File: config.mk
export PLATFORM = ihp-sg13g2
export DESIGN_NAME = hub75_fb_read_sched
export DESIGN_NICKNAME = d
export VERILOG_FILES = /design/src/rtl/hub75_fb_read_sched_pkg.sv /design/src/rtl/hub75_fb_read_sched.sv
export SDC_FILE = /design/constraint.sdc
export NUM_CORES = 1
export LEC_CHECK = 0
export BUFFER_PORTS_ARGS = -buffer_cell sg13g2_buf_4
export CAP_MARGIN = 20
export CORE_MARGIN = 30
export CORE_UTILIZATION = 25
export DETAILED_ROUTE_END_ITERATION = 8
export PLACE_DENSITY = 0.41
export SLEW_MARGIN = 10
export SYNTH_ARGS = -nofsm -noshare
export SYNTH_HDL_FRONTEND = slang
export SYNTH_SLANG_ARGS = --single-unit
File: constraint.sdc
create_clock -name clk -period 1.6 [get_ports clk]
set_input_delay 0.24 -clock clk [delete_from_list [all_inputs] [get_ports clk]]
set_output_delay 0.24 -clock clk [all_outputs]
set_load 0.03 [all_outputs]
File: src/rtl/hub75_fb_read_sched_pkg.sv
// Shared hub75 parameter set and small row-arithmetic helpers used by the
// framebuffer read scheduler.
package hub75_fb_read_sched_pkg;

  localparam int HUB75_N_ROWS = 32;

  // Row counter advance with wrap at the last row of the bank.
  function automatic int next_row(input int row, input int n_rows);
    return (row == n_rows - 1) ? 0 : row + 1;
  endfunction

endpackage

File: src/rtl/hub75_fb_read_sched.sv
// HUB75 framebuffer read scheduler: preloads row N+1 into the back line buffer
// while the scanner shifts row N, then swaps buffers and starts the scanner.
module hub75_fb_read_sched
  import hub75_fb_read_sched_pkg::*;
#(
  parameter int N_ROWS     = HUB75_N_ROWS,
  parameter int LOG_N_ROWS = $clog2(N_ROWS)
) (
  input  logic                  clk,
  input  logic                  rst_n,
  input  logic                  ctrl_run,
  input  logic                  scan_rdy,
  output logic                  scan_go,
  output logic [LOG_N_ROWS-1:0] scan_row,
  output logic [LOG_N_ROWS-1:0] rd_row_addr,
  output logic                  rd_row_load,
  input  logic                  rd_row_rdy,
  output logic                  rd_row_swap,
  input  logic                  frame_swap_req,
  output logic                  frame_swap,
  output logic                  frame_swap_pend
);

  localparam logic [2:0] ST_IDLE      = 3'd0;
  localparam logic [2:0] ST_LOAD      = 3'd1;
  localparam logic [2:0] ST_LOAD_WAIT = 3'd2;
  localparam logic [2:0] ST_WAIT_SCAN = 3'd3;
  localparam logic [2:0] ST_SWAP_GO   = 3'd4;

  typedef enum logic [2:0] {
    IDLE      = ST_IDLE,
    LOAD      = ST_LOAD,
    LOAD_WAIT = ST_LOAD_WAIT,
    WAIT_SCAN = ST_WAIT_SCAN,
    SWAP_GO   = ST_SWAP_GO
  } state_t;

  state_t                  state_r;
  logic [LOG_N_ROWS-1:0]   load_row_r;
  logic [LOG_N_ROWS-1:0]   scan_row_r;
  logic                    scan_go_r;
  logic                    rd_row_load_r;
  logic                    rd_row_swap_r;
  logic                    frame_swap_r;
  logic                    pend_r;
  logic                    last_row_s;
  logic                    serve_s;

  // A request sampled on the edge that launches the last row's swap/go pulses
  // is served by that same boundary pulse, so it never waits a whole frame.
  assign last_row_s = (load_row_r == LOG_N_ROWS'(N_ROWS - 1));
  assign serve_s    = (state_r == WAIT_SCAN) && scan_rdy && last_row_s &&
                      (pend_r || frame_swap_req);

  // Scheduler FSM, row counter, pending-swap flag and registered pulses.
  always_ff @(posedge clk or negedge rst_n) begin
    if (!rst_n) begin
      state_r       <= IDLE;
      load_row_r    <= '0;
      scan_row_r    <= '0;
      scan_go_r     <= 1'b0;
      rd_row_load_r <= 1'b0;
      rd_row_swap_r <= 1'b0;
      frame_swap_r  <= 1'b0;
      pend_r        <= 1'b0;
    end else begin
      scan_go_r     <= 1'b0;
      rd_row_load_r <= 1'b0;
      rd_row_swap_r <= 1'b0;
      frame_swap_r  <= 1'b0;

      if (serve_s) begin
        pend_r <= 1'b0;
      end else if (frame_swap_req) begin
        pend_r <= 1'b1;
      end else begin
        pend_r <= pend_r;
      end

      case (state_r)
        IDLE: begin
          load_row_r <= '0;
          if (ctrl_run) begin
            state_r <= LOAD;
          end
        end
        LOAD: begin
          if (rd_row_rdy) begin
            rd_row_load_r <= 1'b1;
            state_r       <= LOAD_WAIT;
          end
        end
        LOAD_WAIT: begin
          // The load pulse is high exactly on the first LOAD_WAIT cycle, so it
          // doubles as the guard against a not-yet-dropped rd_row_rdy.
          if (!rd_row_load_r && rd_row_rdy) begin
            state_r <= WAIT_SCAN;
          end
        end
        WAIT_SCAN: begin
          if (scan_rdy) begin
            rd_row_swap_r <= 1'b1;
            scan_go_r     <= 1'b1;
            frame_swap_r  <= serve_s;
            scan_row_r    <= load_row_r;
            load_row_r    <= LOG_N_ROWS'(next_row(int'(load_row_r), N_ROWS));
            state_r       <= SWAP_GO;
          end
        end
        SWAP_GO: begin
          state_r <= ctrl_run ? LOAD : IDLE;
        end
        default: begin
          state_r <= IDLE;
        end
      endcase
    end
  end

  assign scan_go         = scan_go_r;
  assign scan_row        = scan_row_r;
  assign rd_row_addr     = load_row_r;
  assign rd_row_load     = rd_row_load_r;
  assign rd_row_swap     = rd_row_swap_r;
  assign frame_swap      = frame_swap_r;
  assign frame_swap_pend = pend_r;

endmodule
### Word level (Yosys, flattened, before mapping)

Cells that the tools add are included.

| operators by class | value |
|---|---|
| add/sub/neg operators | 1 |
| reduce and logical (&&, ||, !) cells | 12 |
| multiplexer cells | 17 |
| eq/ne operators | 10 |

Operator list:

| operator | number |
|---|---|
| $pmux W3 S5 | 1 |
| $mux W3 | 4 |
| $mux W5 | 2 |
| $pmux W5 S2 | 1 |
| $mux W1 | 9 |
| $ne A2 B2 Y1 const B | 4 |
| $eq A3 B2 Y1 const B | 2 |
| $add A5 B1 Y5 const B | 1 |
| $eq A5 B1 Y1 const B | 1 |
| $eq A5 B5 Y1 const B | 1 |
| $logic_and A1 B1 Y1 | 4 |
| $reduce_and A2 Y1 | 2 |
| $reduce_and A4 Y1 | 1 |
| $reduce_bool A2 Y1 | 2 |
| $eq A3 B1 Y1 const B | 1 |
| $eq A3 B3 Y1 const B | 1 |
| $logic_not A3 Y1 | 1 |
| $logic_not A1 Y1 | 1 |
| $logic_or A1 B1 Y1 | 1 |

| word-level totals | value |
|---|---|
| output and inout bits | 15 |
| logic and storage cells | 47 |
| register bits | 17 |

### Logic depth before layout (Yosys ltp)

Gate-level depths: netlist (run 1).

| logic depth | value |
|---|---|
| word-level depth | 6 |
| depth in mapped cells | 5 |
| depth with buffers taken out | 4 |

### Worst setup path after synthesis (run 1)

OpenSTA, ideal clock, no wires.

| timing path | value |
|---|---|
| path kind | register to register |
| from | reg load_row_r[0], in the netlist rd_row_addr[0] |
| to | reg load_row_r[3], in the netlist rd_row_addr[3] |
| slack | 0.716 ns |
| data arrival time | 0.764 ns |
| library setup time | 0.120 ns |
| data required time | 1.480 ns |
| cell stages (with the launch flop) | 5 |
| cells stage by stage | dfrbpq_1 > and2_1 > nand3_1 > or4_1 > nand3_1 |

| on the way | value |
|---|---|
| word-level cells in the longest chain between the ends | 4 |
| elaborated cells between the ends (all ways) | 5 |
| those cells by class | add/sub: 1; eq/ne: 1; mux: 3 |

RTL lines:

| item | RTL line | RTL |
|---|---|---|
| start: declaration | hub75_fb_read_sched.sv:39 | `logic [LOG_N_ROWS-1:0] load_row_r;` |
| start signal: assignment | hub75_fb_read_sched.sv:106 | `load_row_r <= LOG_N_ROWS'(next_row(int'(load_row_r), N_ROWS));` |
| $add A5 B1 Y5 / $eq A5 B1 Y1 (equally long branches) | hub75_fb_read_sched_pkg.sv:9 | `return (row == n_rows - 1) ? 0 : row + 1;` |
| $mux W5 (*) | hub75_fb_read_sched_pkg.sv:9 |  |
| $mux W5 (*) | hub75_fb_read_sched.sv:101 | `if (scan_rdy) begin` |
| $pmux W5 S2 (*) | hub75_fb_read_sched.sv:80 | `case (state_r)` |

Mark *: on every way between the ends. The rest lies on a longest branch, timed or not. The select of a mux whose other input is x is not followed.
A chain may end at the register's enable or synchronous reset.

### Final worst setup path (run 1)

| timing path | value |
|---|---|
| from | reg state_r[2] |
| to | reg pend_r, in the netlist frame_swap_pend |

| on the way | value |
|---|---|
| word-level cells in the longest chain between the ends | 5 |
| elaborated cells between the ends (all ways) | 6 |
| those cells by class | eq/ne: 1; mux: 1; reduce/logical: 4 |

RTL lines:

| item | RTL line | RTL |
|---|---|---|
| start: declaration | hub75_fb_read_sched.sv:38 | `state_t state_r;` |
| start signal: assignment | hub75_fb_read_sched.sv:111 | `state_r <= ctrl_run ? LOAD : IDLE;` |
| $eq A3 B2 Y1 (*) | hub75_fb_read_sched.sv:52 | `assign serve_s = (state_r == WAIT_SCAN) && scan_rdy && last_row_s &&` |
| $logic_and A1 B1 Y1 (*) (3 in a row) | hub75_fb_read_sched.sv:52 |  |
| $mux W1 / $reduce_bool A2 Y1 (equally long branches) | n/a |  |
| end signal: assignment | hub75_fb_read_sched.sv:77 | `pend_r <= pend_r;` |
| end: declaration | hub75_fb_read_sched.sv:45 | `logic pend_r;` |

Mark *: on every way between the ends. The rest lies on a longest branch, timed or not.

==> summary.md, run 1 <==
| Metric | Value |
|---|---|
| Status | `finished, final reports clean` |
| # setup viols final | `0` |
| Total Neg Setup Slack | `0 ns` |
| Die height | `137.0 um` |
| WL/cell | `27.91 um` |
| Post-Route WL | `~3.1 mm` |
| Initial DRC Count | `18` |
| Netlist cell types | `23` |
| Syn_nets | `87` |
| Syn Inst Count | `just over 80` |
| N_diodes | `0` |
| CTS sink count | `17` |
| Port bufs | `20` |
| Number of placed I/O pins | `21` |
| Commonest non-fill, non-tap cell in the layout | `buf_4` |
| Worst-Skew Late Latency | `0.19 ns` |
| Fin. Hold Viols | `0` |
| Crit Path Class | `register to register` |
| CTS buffer count | `5` |
| Post-route ant nets | `0` |
| Comb pwr share | `26.8%` |
| Cell Rows | `20` |
| Final #Nets | `approximately 120` |
| Layout Skew | `0.004891 ns` |
| Total internal power | `roughly 950 uW` |
| Number of global-route vias before repair | `about 730` |
| Worst reg2reg setup slack | `0.57 ns` |
| CTS clk-pin slew, worst paths | `~0.040 ns` |
| Period utilization | `~65%` |
| Worst hold path type | `primary input to register` |
| Gpl congestion | `approximately 0.49` |
| Reg2reg end | `frame_swap_pend` |
| VDD IR max | `~0.0028 V` |
| Fin Hold WS | `0.2146 ns` |
| Period minus WS final | `1.034 ns` |
| Worst setup margin | `0.5665 ns` |
| Switching portion of total power | `26.30%` |
| PD cells | `693.8 nW/um2` |
| Detailed Routing Iterations Pass 1 | `4` |
| Post-CTS Repair Setup Buffers | `0` |
| Grt ovf | `0` |
| Sequential share of power | `55.9%` |
| Root Buffer | `buf_4` |
| Placement Cell Area | `between 1500 and 2000 um2` |
| RSZ-0062 raised after global routing | `false` |
| Seq cells post-synth | `17` |
| Place WS | `between 0.5 and 0.6 ns` |
| Area grow syn2layout | `25.98%` |
| Cell Area, Synth | `between 1000 and 1500 um2` |
| Net Sw Power | `between 300 and 400 uW` |
| CTS max path bufs | `2` |
| Leak Pwr | `249.6 nW` |
| Hold buffers post-CTS | `0` |
| CORE AREA | `around 5800 um2` |
| Share of layout cells above drive strength 1 | `29.46%` |
| Clock power share | `17.2%` |
| RR Startpoint | `state_r[2]` |
| Final instance area | `around 1900 um2` |
| Initial core utilization | `roughly a quarter` |
| Critical path arrival | `about 1.1 ns` |
| Syn Area/Cell | `18.28 um2` |
| CTS tree | `built` |
| Die Width | `between 100 and 150 um` |
| Slew Viols, Final | `0` |
| First-pass GRT wire length | `roughly 4.9 mm` |
| Max H-tree Level | `2` |
| Max Freq | `967.6 MHz` |
| FF-to-FF path depth | `5` |
| Hpwl dp | `2.409 mm` |
| Pin count of the biggest net entering global routing | `9` |
| Number of tapcells | `0` |
| Critical path capture point | `frame_swap_pend` |
| Register area share after synthesis | `about 56%` |
| Critical Path RT | `approximately 1.7 ns` |
| GRT Overall Usage | `~2.4%` |
| Crit. Startpoint | `state_r[2]` |
| Worst Setup End Kind | `register` |
| Yosys synthesis warning count | `1` |
| Initial antenna violation count | `0` |
| Max-fanout violation count | `0` |
| Via count | `655` |
| Drt via density | `roughly 5.8` |
| Total of max-cap violations | `0` |
| # DRC | `0` |
| Relative slew slack | `91.07%` |
| CP startpoint kind | `register` |
| Post-CTS resize count | `0` |
| Measured slew at the worst slew-check pin | `~0.22 ns` |
| Commonest non-fill, non-tap cells in the layout | `buf_4 (25), dfrbpq_1 (17), nor2_1 (9), inv_1 (8), o21ai_1 (8)` |
| Die area | `~19000 um2` |
| Crit Path Max Fanout | `7` |
[Yosys cell counts, drive strengths merged]
| cell | n | share of area (%) |
|---|---|---|
| nand2 | 4 | 2.2 |
| nor4 | 1 | 0.74 |
| nand3b | 2 | 1.7 |
| o21ai | 8 | 4.9 |
| nor3 | 1 | 0.61 |
| and2 | 2 | 1.2 |
| nor2 | 10 | 5.1 |
| nand2b | 6 | 4.0 |
| dfrbpq | 17 | 56 |
| nand3 | 7 | 4.3 |
| inv | 5 | 1.8 |
| mux2 | 5 | 6.7 |
| a22oi | 3 | 2.2 |
| or4 | 1 | 0.98 |
| nor2b | 1 | 0.61 |
| and4 | 1 | 0.98 |
| a21o | 2 | 1.7 |
| a21oi | 2 | 1.2 |
| buf | 3 | 2.6 |
[per-layer routing]
| metal | part of all wire [%] | vias up | routed length (um) | track usage (%) |
|---|---|---|---|---|
| Metal2 | 52 | 297 | 1620 | 5.602 |
| Metal3 | 47 | 6 | 1471 | 4.242 |
| Metal1 | - | 352 | - | - |
| Metal4 | 1.1 | 0 | 34 | 0 |
| Metal5 | 0 | - | 0 | 0 |
[worst min path at each step]
| stage | from | end | slack, ns | depth (start not counted) |
|---|---|---|---|---|
| floorplan | state_r[0] | rd_row_load | 0.31 | 2 |
| global route | rd_row_rdy | rd_row_load | 0.22 | 3 |
| CTS | rd_row_rdy | rd_row_load | 0.21 | 3 |
| detailed placement | frame_swap_pend | frame_swap_pend | 0.32 | 2 |
| global placement | state_r[1] | state_r[1] | 0.32 | 2 |
| finish | rd_row_rdy | rd_row_load | 0.21 | 3 |
[stage by stage]
stage / std cells / power [mW] / util [%]
finish: 112 / 1.294 / 32.33
global route: 112 / 1.366 / 32.33
CTS: 112 / 1.311 / 32.33
detailed placement: 104 / 1.084 / 30.79
global placement: 104 / 1.086 / 30.79
floorplan: 81 / 0.9683 / -
[logic make-up (layout without fill, tap and decap cells)]
group	count (synthesis)	count (layout)	share of synthesized area (%)
and+or+nand+nor	36	36	22.55
DFF	17	17	56.25
muxes	5	5	6.741
AOI/OAI and AO/OA	15	15	10.04
buffers and inverters	8	39	4.412
[cell type report]
type                            count  area, um2
Fill cell                         404       3905
Sequential cell                    17      832.8
Multi-Input combinational cell     56      582.4
Timing Repair Buffer               26      333.9
Clock buffer                        5      72.58
Inverter                            5      27.22
Clock inverter                      3      16.33
[flip-flops by register name, indices dropped and copies added (netlist names)]
| name | count |
|---|---|
| rd_row_swap | 1 |
| scan_row | 5 |
| rd_row_addr | 5 |
| frame_swap | 1 |
| frame_swap_pend | 1 |
| rd_row_load | 1 |
| state_r | 3 |
[worst max-delay path, stage by stage, from the launching register on]
cell and delay (ns):
dfrbpq_1 0.19, buf_1 0.14, nand2b_2 0.17, nor2_2 0.19, nand3_1 0.14, nor2b_1 0.09
[power groups by stage]
stage	Sequential (mW)	Combinational, mW	Clock [mW]
2_1_floorplan	0.767	0.201	0
3_3_place_gp	0.728	0.358	0
3_5_place_dp	0.730	0.354	0
4_1_cts	0.725	0.356	0.231
5_1_grt	0.732	0.386	0.248
6_report	0.724	0.347	0.223
Power figures use the tool's default switching activity.
==> run 2, diff against run 1 <==
--- a/config.mk
+++ b/config.mk
@@ -5,12 +5,13 @@
 export SDC_FILE = /design/constraint.sdc
 export NUM_CORES = 1
 export LEC_CHECK = 0
+export ABC_AREA = 1
 export BUFFER_PORTS_ARGS = -buffer_cell sg13g2_buf_4
 export CAP_MARGIN = 20
 export CORE_MARGIN = 30
 export CORE_UTILIZATION = 25
 export DETAILED_ROUTE_END_ITERATION = 8
-export PLACE_DENSITY = 0.41
+export PLACE_DENSITY = 0.43
 export SLEW_MARGIN = 10
 export SYNTH_ARGS = -nofsm -noshare
 export SYNTH_HDL_FRONTEND = slang
==> constraint.sdc (replaced) <==
create_clock -name clk -period 0.9 [get_ports clk]
set_input_delay 0.135 -clock clk [delete_from_list [all_inputs] [get_ports clk]]
set_output_delay 0.135 -clock clk [all_outputs]
set_load 0.03 [all_outputs]
==> run 2 against run 1 <==
  * Worst hold slack worse by 0.087 ns
  * Final cell count rose by 13%
  * Total power increased by 100%
  * Wire length shrank 12%
  * Maximum frequency increased by 18%
  * Clock power up 74%
  * Via count shrank 3.5%
==> summary.md, run 2 <==
| Metric | Value |
|---|---|
| Number of placed I/O pins | `21 (unchanged)` |
| Yosys synthesis warning count | `1 (unchanged)` |
| Critical path buffers and inverters | `2 (+1)` |
| GRT Overall Usage | `2.243% (-0.18 points)` |
| Period minus WS final | `0.8767 ns (-0.1568 ns)` |
| Fin Hold WS | `0.1272 ns (-0.08739 ns)` |
| Number of tapcells | `0 (unchanged)` |
| Hold buffers post-CTS | `0 (unchanged)` |
| Die area | `18050 um2 (-3.7%)` |
| Initial antenna violation count | `0 (unchanged)` |
| Pin count of the biggest net entering global routing | `9 (unchanged)` |
| # DRC | `0 (unchanged)` |
| Cell Rows | `19 (-5.0%)` |
| CTS tree | `built` |
| Area grow syn2layout | `37.66%` |
| Worst-Skew Late Latency | `0.18 ns (about the same)` |
| Drt via density | `5.016 (-14%)` |
| Register area share after synthesis | `60.24% (+4.0 points)` |
| CTS clk-pin slew, worst paths | `0.04 ns (about the same)` |
| # setup viols final | `0 (unchanged)` |
| Commonest non-fill, non-tap cell in the layout | `buf_4` |
| Relative slew slack | `93.14% (+2.1 points)` |
| Share of layout cells above drive strength 1 | `34.13% (+4.7 points)` |
| Grt ovf | `0 (unchanged)` |
| CTS max path bufs | `2 (unchanged)` |
| Final #Nets | `131 (+12%)` |
| DRT Metal2 WL | `1.512 mm (-6.7%)` |
| N_diodes | `0 (unchanged)` |
| Worst-path cell chain | `inv_4, nand3_1, nor2_2, buf_2, mux2_2` |
| Max Freq | `1141 MHz (+18%)` |
| CORE AREA | `5309 um2 (-8.0%)` |
| Seq cells post-synth | `17 (unchanged)` |
| First-pass GRT wire length | `4.320 mm (-12%)` |
| Commonest cells in the netlist | `dfrbpq_1 (17), nand2_1 (14), nor2_1 (11)` |
| Crit Path Max Fanout | `5 (-2)` |
| Via count | `632 (-3.5%)` |
| Total chip power | `2.628 mW (+100%)` |
| PD cells | `1381 nW/um2 (+99%)` |
| VDD IR max | `0.006549 V (+130%)` |
| CP max stage cell | `dfrbpq_2` |
| Main synth FF type | `dfrbpq_1` |
| Leak Pwr | `221.3 nW (-11%)` |
| Count leader, synth | `dfrbpq_1` |
| Post-Route WL | `2.740 mm (-12%)` |
| Fin. Hold Viols | `0 (unchanged)` |
| Worst path max stage delay | `0.20 ns (about the same)` |
| Post-Place Cells | `112 (+7.7%)` |
| Die height | `134.4 um (-1.9%)` |
| Syn_nets | `87 (unchanged)` |
| Total of max-cap violations | `0 (unchanged)` |
| Number of global-route vias before repair | `729 (+0.28%)` |
| Period utilization | `97.41% (+33 points)` |
| Initial DRC Count | `9 (-9)` |
| Status | `finished, final reports clean` |
| Crit Path Class | `register to register` |
| Metal4 WL | `0 um (-100%)` |
| Hpwl dp | `2.217 mm (-8.0%)` |
| Post-route ant nets | `0 (unchanged)` |
| Syn Inst Count | `81 (unchanged)` |
| Critical path arrival | `0.95 ns (-0.16 ns)` |
| Die Width | `134.4 um (-1.9%)` |
| Syn Area/Cell | `17.07 um2 (-6.6%)` |
| Max-fanout violation count | `0 (unchanged)` |
| Finished Layout Cells | `126 (+13%)` |
| Worst reg2reg setup slack | `0.02 ns (-0.54 ns)` |
| Detailed Routing Iterations Pass 1 | `3 (-1)` |
| Cell Area, Synth | `1383 um2 (-6.6%)` |
| WL/cell | `21.75 um (-22%)` |
| CP startpoint kind | `register` |
| RSZ-0062 raised after global routing | `true` |
| Largest cells by area after synthesis | `dfrbpq_1 (60%), nand2_1 (7.3%), a21oi_1 (5.9%), nor2_1 (5.8%), nand3_1 (3.9%)` |
| Initial core utilization | `26.04% (+0.38 points)` |
| Commonest non-fill, non-tap cells in the layout | `buf_4 (25), dfrbpq_1 (15), buf_1 (15), nand2_1 (12)` |
| Fill count | `360 (-11%)` |
| CTS buffer count | `5 (unchanged)` |
| Synth top area share | `60.24% (+4.0 points)` |
| Worst hold path type | `primary input to register` |
| Gpl congestion | `0.4839 (-0.96%)` |
| Port bufs | `20 (unchanged)` |
| Metal3 wire len | `1.228 mm (-17%)` |
| Critical Path RT | `0.97 ns (-0.70 ns)` |
| Netlist cell types | `16 (-30%)` |
| Measured slew at the worst slew-check pin | `0.1721 ns (-0.05184 ns)` |
| Root Buffer | `buf_4` |
| CTS sink count | `17 (unchanged)` |
| Top Family by Delay on Critical Path | `simple AND/OR/NAND/NOR gates` |
| Max H-tree Level | `2 (unchanged)` |
| Slew Viols, Final | `0 (unchanged)` |
| Layout Skew | `0.001819 ns (-0.003072 ns)` |
| Worst Setup End Kind | `register` |
| Synth area leader | `dfrbpq_1` |
[run 2: cell types whose count changed after synthesis, sizes merged, moves of 2 or more]
cell / before / now
inv: 5 / 10
nand2: 4 / 14
and2: 2 / 0
mux2: 5 / 2
nand2b: 6 / 3
o21ai: 8 / 1
nand4: 0 / 2
nand3b: 2 / 0
a22oi: 3 / 0
a21oi: 2 / 9
nor2: 10 / 13
[run 2: stage by stage]
stage	util, %	instance area [um2]	TNS (ns)	setup WS (ns)
after floorplan	-	1383	0	0.01223
after global placement	32.78	1740	0	0.03214
after detailed placement	32.78	1740	0	0.01735
after CTS	34.45	1829	0	0.004834
after global routing	35.85	1903	-0.1287	-0.03357
final	35.85	1903	0	0.02333
[run 2: final cells by class]
type                            instances  area, um2  share of cell area [%]
Clock inverter                          3      16.33                  0.8580
Multi-Input combinational cell         52      479.0                   25.17
Clock buffer                            5      72.58                   3.813
Timing Repair Buffer                   39      435.5                   22.88
Sequential cell                        17      836.4                   43.95
Inverter                               10      63.50                   3.337
[run 2: repair_timing]
action	in CTS	in global routing
resized for setup	0	11
setup buffers	0	6
endpoints found under the setup margin	0	12
[run 2: final timing paths]
path                              from              to  cells after the start
setup / recovery            state_r[2]     scan_row[1]                      5
setup reg to reg            state_r[2]     scan_row[1]                      5
hold reg to reg            scan_row[0]     scan_row[0]                      2
hold / removal              rd_row_rdy     rd_row_load                      3
min in group asynchronous        rst_n  rd_row_addr[2]                      1
max in group asynchronous        rst_n      state_r[0]                      2
[run 2: cells by family (layout without fill, tap and decap cells)]
kind of cell,count (synthesis),in the layout,share of synthesized area (%)
compound gates,11,11,7.480
mux,2,2,2.887
buf+inv,12,57,6.562
flops,17,17,60.24
simple gates,39,39,22.83
[run 2: metal layers]
metal   track usage (%)  part of all wire [%]
Metal5                0                     0
Metal2            5.473                    55
Metal4                0                     0
Metal3            3.690                    45
[run 2: power breakdown]
part / internal, mW / total [mW] / switching (mW)
Clock: 0.214 / 0.388 / 0.174
Combinational: 0.394 / 0.880 / 0.485
Sequential: 1.29 / 1.36 / 0.0653
[run 2: worst min-delay path, stage by stage]
cell and delay [ns]:
buf_4 0.06, inv_1 0.05, nor2_1 0.04
==> run 3, diff against run 2 <==
--- a/config.mk
+++ b/config.mk
@@ -7,11 +7,12 @@
 export LEC_CHECK = 0
 export ABC_AREA = 1
 export BUFFER_PORTS_ARGS = -buffer_cell sg13g2_buf_4
-export CAP_MARGIN = 20
+export CAP_MARGIN = 15
 export CORE_MARGIN = 30
 export CORE_UTILIZATION = 25
 export DETAILED_ROUTE_END_ITERATION = 8
 export PLACE_DENSITY = 0.43
+export SETUP_SLACK_MARGIN = 0.15
 export SLEW_MARGIN = 10
 export SYNTH_ARGS = -nofsm -noshare
 export SYNTH_HDL_FRONTEND = slang
==> run 3 against run 2 <==
  * The run now ends with setup timing unresolved
  * Clock power is 2% higher
  * Worst setup slack worse by 0.043 ns
  * Combinational power is 5.8% higher
  * Wire length is 3.7% higher
  * Largest cell class unchanged
  * Highest routed layer is now Metal4
==> summary.md, run 3 (synthesized netlist as in run 2, its figures left out) <==
| Metric | Value |
|---|---|
| Status | `finished with violations` |
| Failing checks | `setup timing` |
| Hold buffers post-CTS | `0 (unchanged)` |
| Period utilization | `102.1% (+4.7 points)` |
| WL/cell | `21.85 um (+0.50%)` |
| Relative slew slack | `95.02% (+1.9 points)` |
| Switching portion of total power | `27.52% (-0.068 points)` |
| N_diodes | `0 (unchanged)` |
| RSZ-0062 raised after global routing | `true` |
| Drt via density | `5.192 (+3.5%)` |
| Hold depth | `3 (unchanged)` |
| Share of layout cells above drive strength 1 | `40.00% (+5.9 points)` |
| CTS clk-pin slew, worst paths | `0.04 ns (about the same)` |
| HP Start | `rd_row_rdy` |
| Worst hold path type | `primary input to register` |
| Commonest non-fill, non-tap cells in the layout | `buf_4 (24), buf_1 (14), nand2_1 (13), dfrbpq_1 (11)` |
| Worst-Skew Late Latency | `0.19 ns (about the same)` |
| Total of max-cap violations | `0 (unchanged)` |
| GRT Overall Usage | `2.276% (+0.034 points)` |
| Clock power share | `14.6% (-0.2 points)` |
| Post-Route WL | `2.841 mm (+3.7%)` |
| Number of tapcells | `0 (unchanged)` |
| CP startpoint kind | `register` |
| Worst reg2reg setup slack | `-0.02 ns (-0.04 ns)` |
| Die Width | `134.4 um (unchanged)` |
| VDD IR max | `0.007400 V (+13%)` |
| Fin Hold WS | `0.1087 ns (-0.01855 ns)` |
| Worst Setup End Kind | `register` |
| Post-route ant nets | `0 (unchanged)` |
| Placement Cell Area | `1749 um2 (+0.52%)` |
| # DRC | `0 (unchanged)` |
| CTS tree | `built` |
| Endpoint, Worst Hold | `rd_row_load` |
| Final Util | `38.18% (+2.3 points)` |
| Fin. Hold Viols | `0 (unchanged)` |
| Crit Path Class | `register to register` |
| Initial core utilization | `26.04% (unchanged)` |
| Area grow syn2layout | `46.59%` |
| Final instance area | `2027 um2 (+6.5%)` |
| Period minus WS final | `0.9193 ns (+0.04260 ns)` |
| Comb pwr share | `34.3% (+0.8 points)` |
| Reg2reg end | `scan_row[4]` |
| Fill count | `350 (-2.8%)` |
| Worst setup margin | `-0.01927 ns (-0.04260 ns)` |
| Initial DRC Count | `21 (+12)` |
| CTS buffer count | `5 (unchanged)` |
| Detailed Routing Iterations Pass 1 | `4 (+1)` |
| Total Neg Setup Slack | `-0.03154 ns (-0.03154 ns)` |
| First-pass GRT wire length | `4.399 mm (+1.8%)` |
| Layout Skew | `0.005525 ns (+0.003706 ns)` |
| Final #Nets | `135 (+3.1%)` |
| Die area | `18050 um2 (unchanged)` |
| Crit Path Max Fanout | `4 (-1)` |
| CORE AREA | `5309 um2 (unchanged)` |
| Commonest non-fill, non-tap cell in the layout | `buf_4` |
| CTS sink count | `17 (unchanged)` |
| Root Buffer | `buf_4` |
| Cell Rows | `19 (unchanged)` |
| Max Freq | `1088 MHz (-4.6%)` |
| Slew Viols, Final | `0 (unchanged)` |
| Initial antenna violation count | `0 (unchanged)` |
| Hpwl dp | `2.255 mm (+1.7%)` |
| Sequential share of power | `51.2% (-0.6 points)` |
| Gpl congestion | `0.4755 (-1.7%)` |
| PD cells | `1340 nW/um2 (-2.9%)` |
| Port bufs | `20 (unchanged)` |
| RR Startpoint | `state_r[2]` |
| DRT Metal2 WL | `1.450 mm (-4.1%)` |
| Metal4 WL | `29 um (+29 um)` |
| Leak Pwr | `217.1 nW (-1.9%)` |
| CTS max path bufs | `2 (unchanged)` |
| Metal3 wire len | `1.360 mm (+11%)` |
| FF-to-FF path depth | `6 (+1)` |
| Number of placed I/O pins | `21 (unchanged)` |
| Crit. Startpoint | `state_r[2]` |
| # setup viols final | `2 (+2)` |
| Place WS | `0.01040 ns (-0.006949 ns)` |
| Max H-tree Level | `2 (unchanged)` |
| Net Sw Power | `747.5 uW (+3.1%)` |
| Via count | `675 (+6.8%)` |
| Pin count of the biggest net entering global routing | `9 (unchanged)` |
| Number of global-route vias before repair | `715 (-1.9%)` |
| Critical path arrival | `0.99 ns (+0.04 ns)` |
| Total internal power | `1.968 mW (+3.5%)` |
| Measured slew at the worst slew-check pin | `0.1249 ns (-0.04721 ns)` |
| Grt ovf | `0 (unchanged)` |
| Critical Path RT | `0.97 ns (about the same)` |
| Max-fanout violation count | `0 (unchanged)` |
| Die height | `134.4 um (unchanged)` |
[run 3: critical path, cell delays in order, from the launching register on]
cell and delay, ns:
dfrbpq_2 0.21, inv_4 0.03, nand3_1 0.11, nor2_2 0.12, buf_8 0.10, buf_2 0.07, mux2_2 0.17
[run 3: how the worst max path moves through the flow]
| stage | to | depth (start not counted) |
|---|---|---|
| 2_1_floorplan | frame_swap_pend | 6 |
| 3_3_place_gp | state_r[0] | 8 |
| 3_5_place_dp | scan_row[1] | 5 |
| 4_1_cts | rd_row_addr[1] | 8 |
| 5_1_grt | frame_swap_pend | 7 |
| 6_report | scan_row[4] | 6 |
[run 3: cell type report]
class / count / area (um2) / share of cell area (%)
Clock buffer: 5 / 72.58 / 3.581
Multi-Input combinational cell: 52 / 482.6 / 23.81
Clock inverter: 3 / 16.33 / 0.8057
Inverter: 10 / 70.76 / 3.492
Sequential cell: 17 / 843.7 / 41.63
Timing Repair Buffer: 43 / 540.7 / 26.68
[run 3: per-layer routing]
layer   global-route usage, %  up-vias  part of all wire [%]
Metal1                      -      370                     -
Metal2                  4.936      297                    51
Metal4                      0        0                   1.0
Metal5                      0        -                     0
Metal3                  4.226        8                    48
[run 3: power groups by stage]
stage / Sequential (mW) / Clock [mW] / Combinational (mW)
after floorplan: 1.54 / 0 / 0.320
after global placement: 1.40 / 0 / 0.821
after detailed placement: 1.41 / 0 / 0.814
after CTS: 1.39 / 0.410 / 0.852
after global routing: 1.41 / 0.442 / 1.03
final: 1.39 / 0.395 / 0.931
[run 3: through the flow]
stage               instances  power, mW
floorplan                  81      1.857
global placement          111      2.222
detailed placement        111      2.219
CTS                       126      2.656
global route              130      2.885
finish                    130      2.716
[run 3: what timing repair did]
action / 4_1_cts / 5_1_grt
resized for setup: 6 / 12
pin swaps: 5 / 3
setup buffers: 7 / 4
endpoints found under the setup margin: 15 / 17
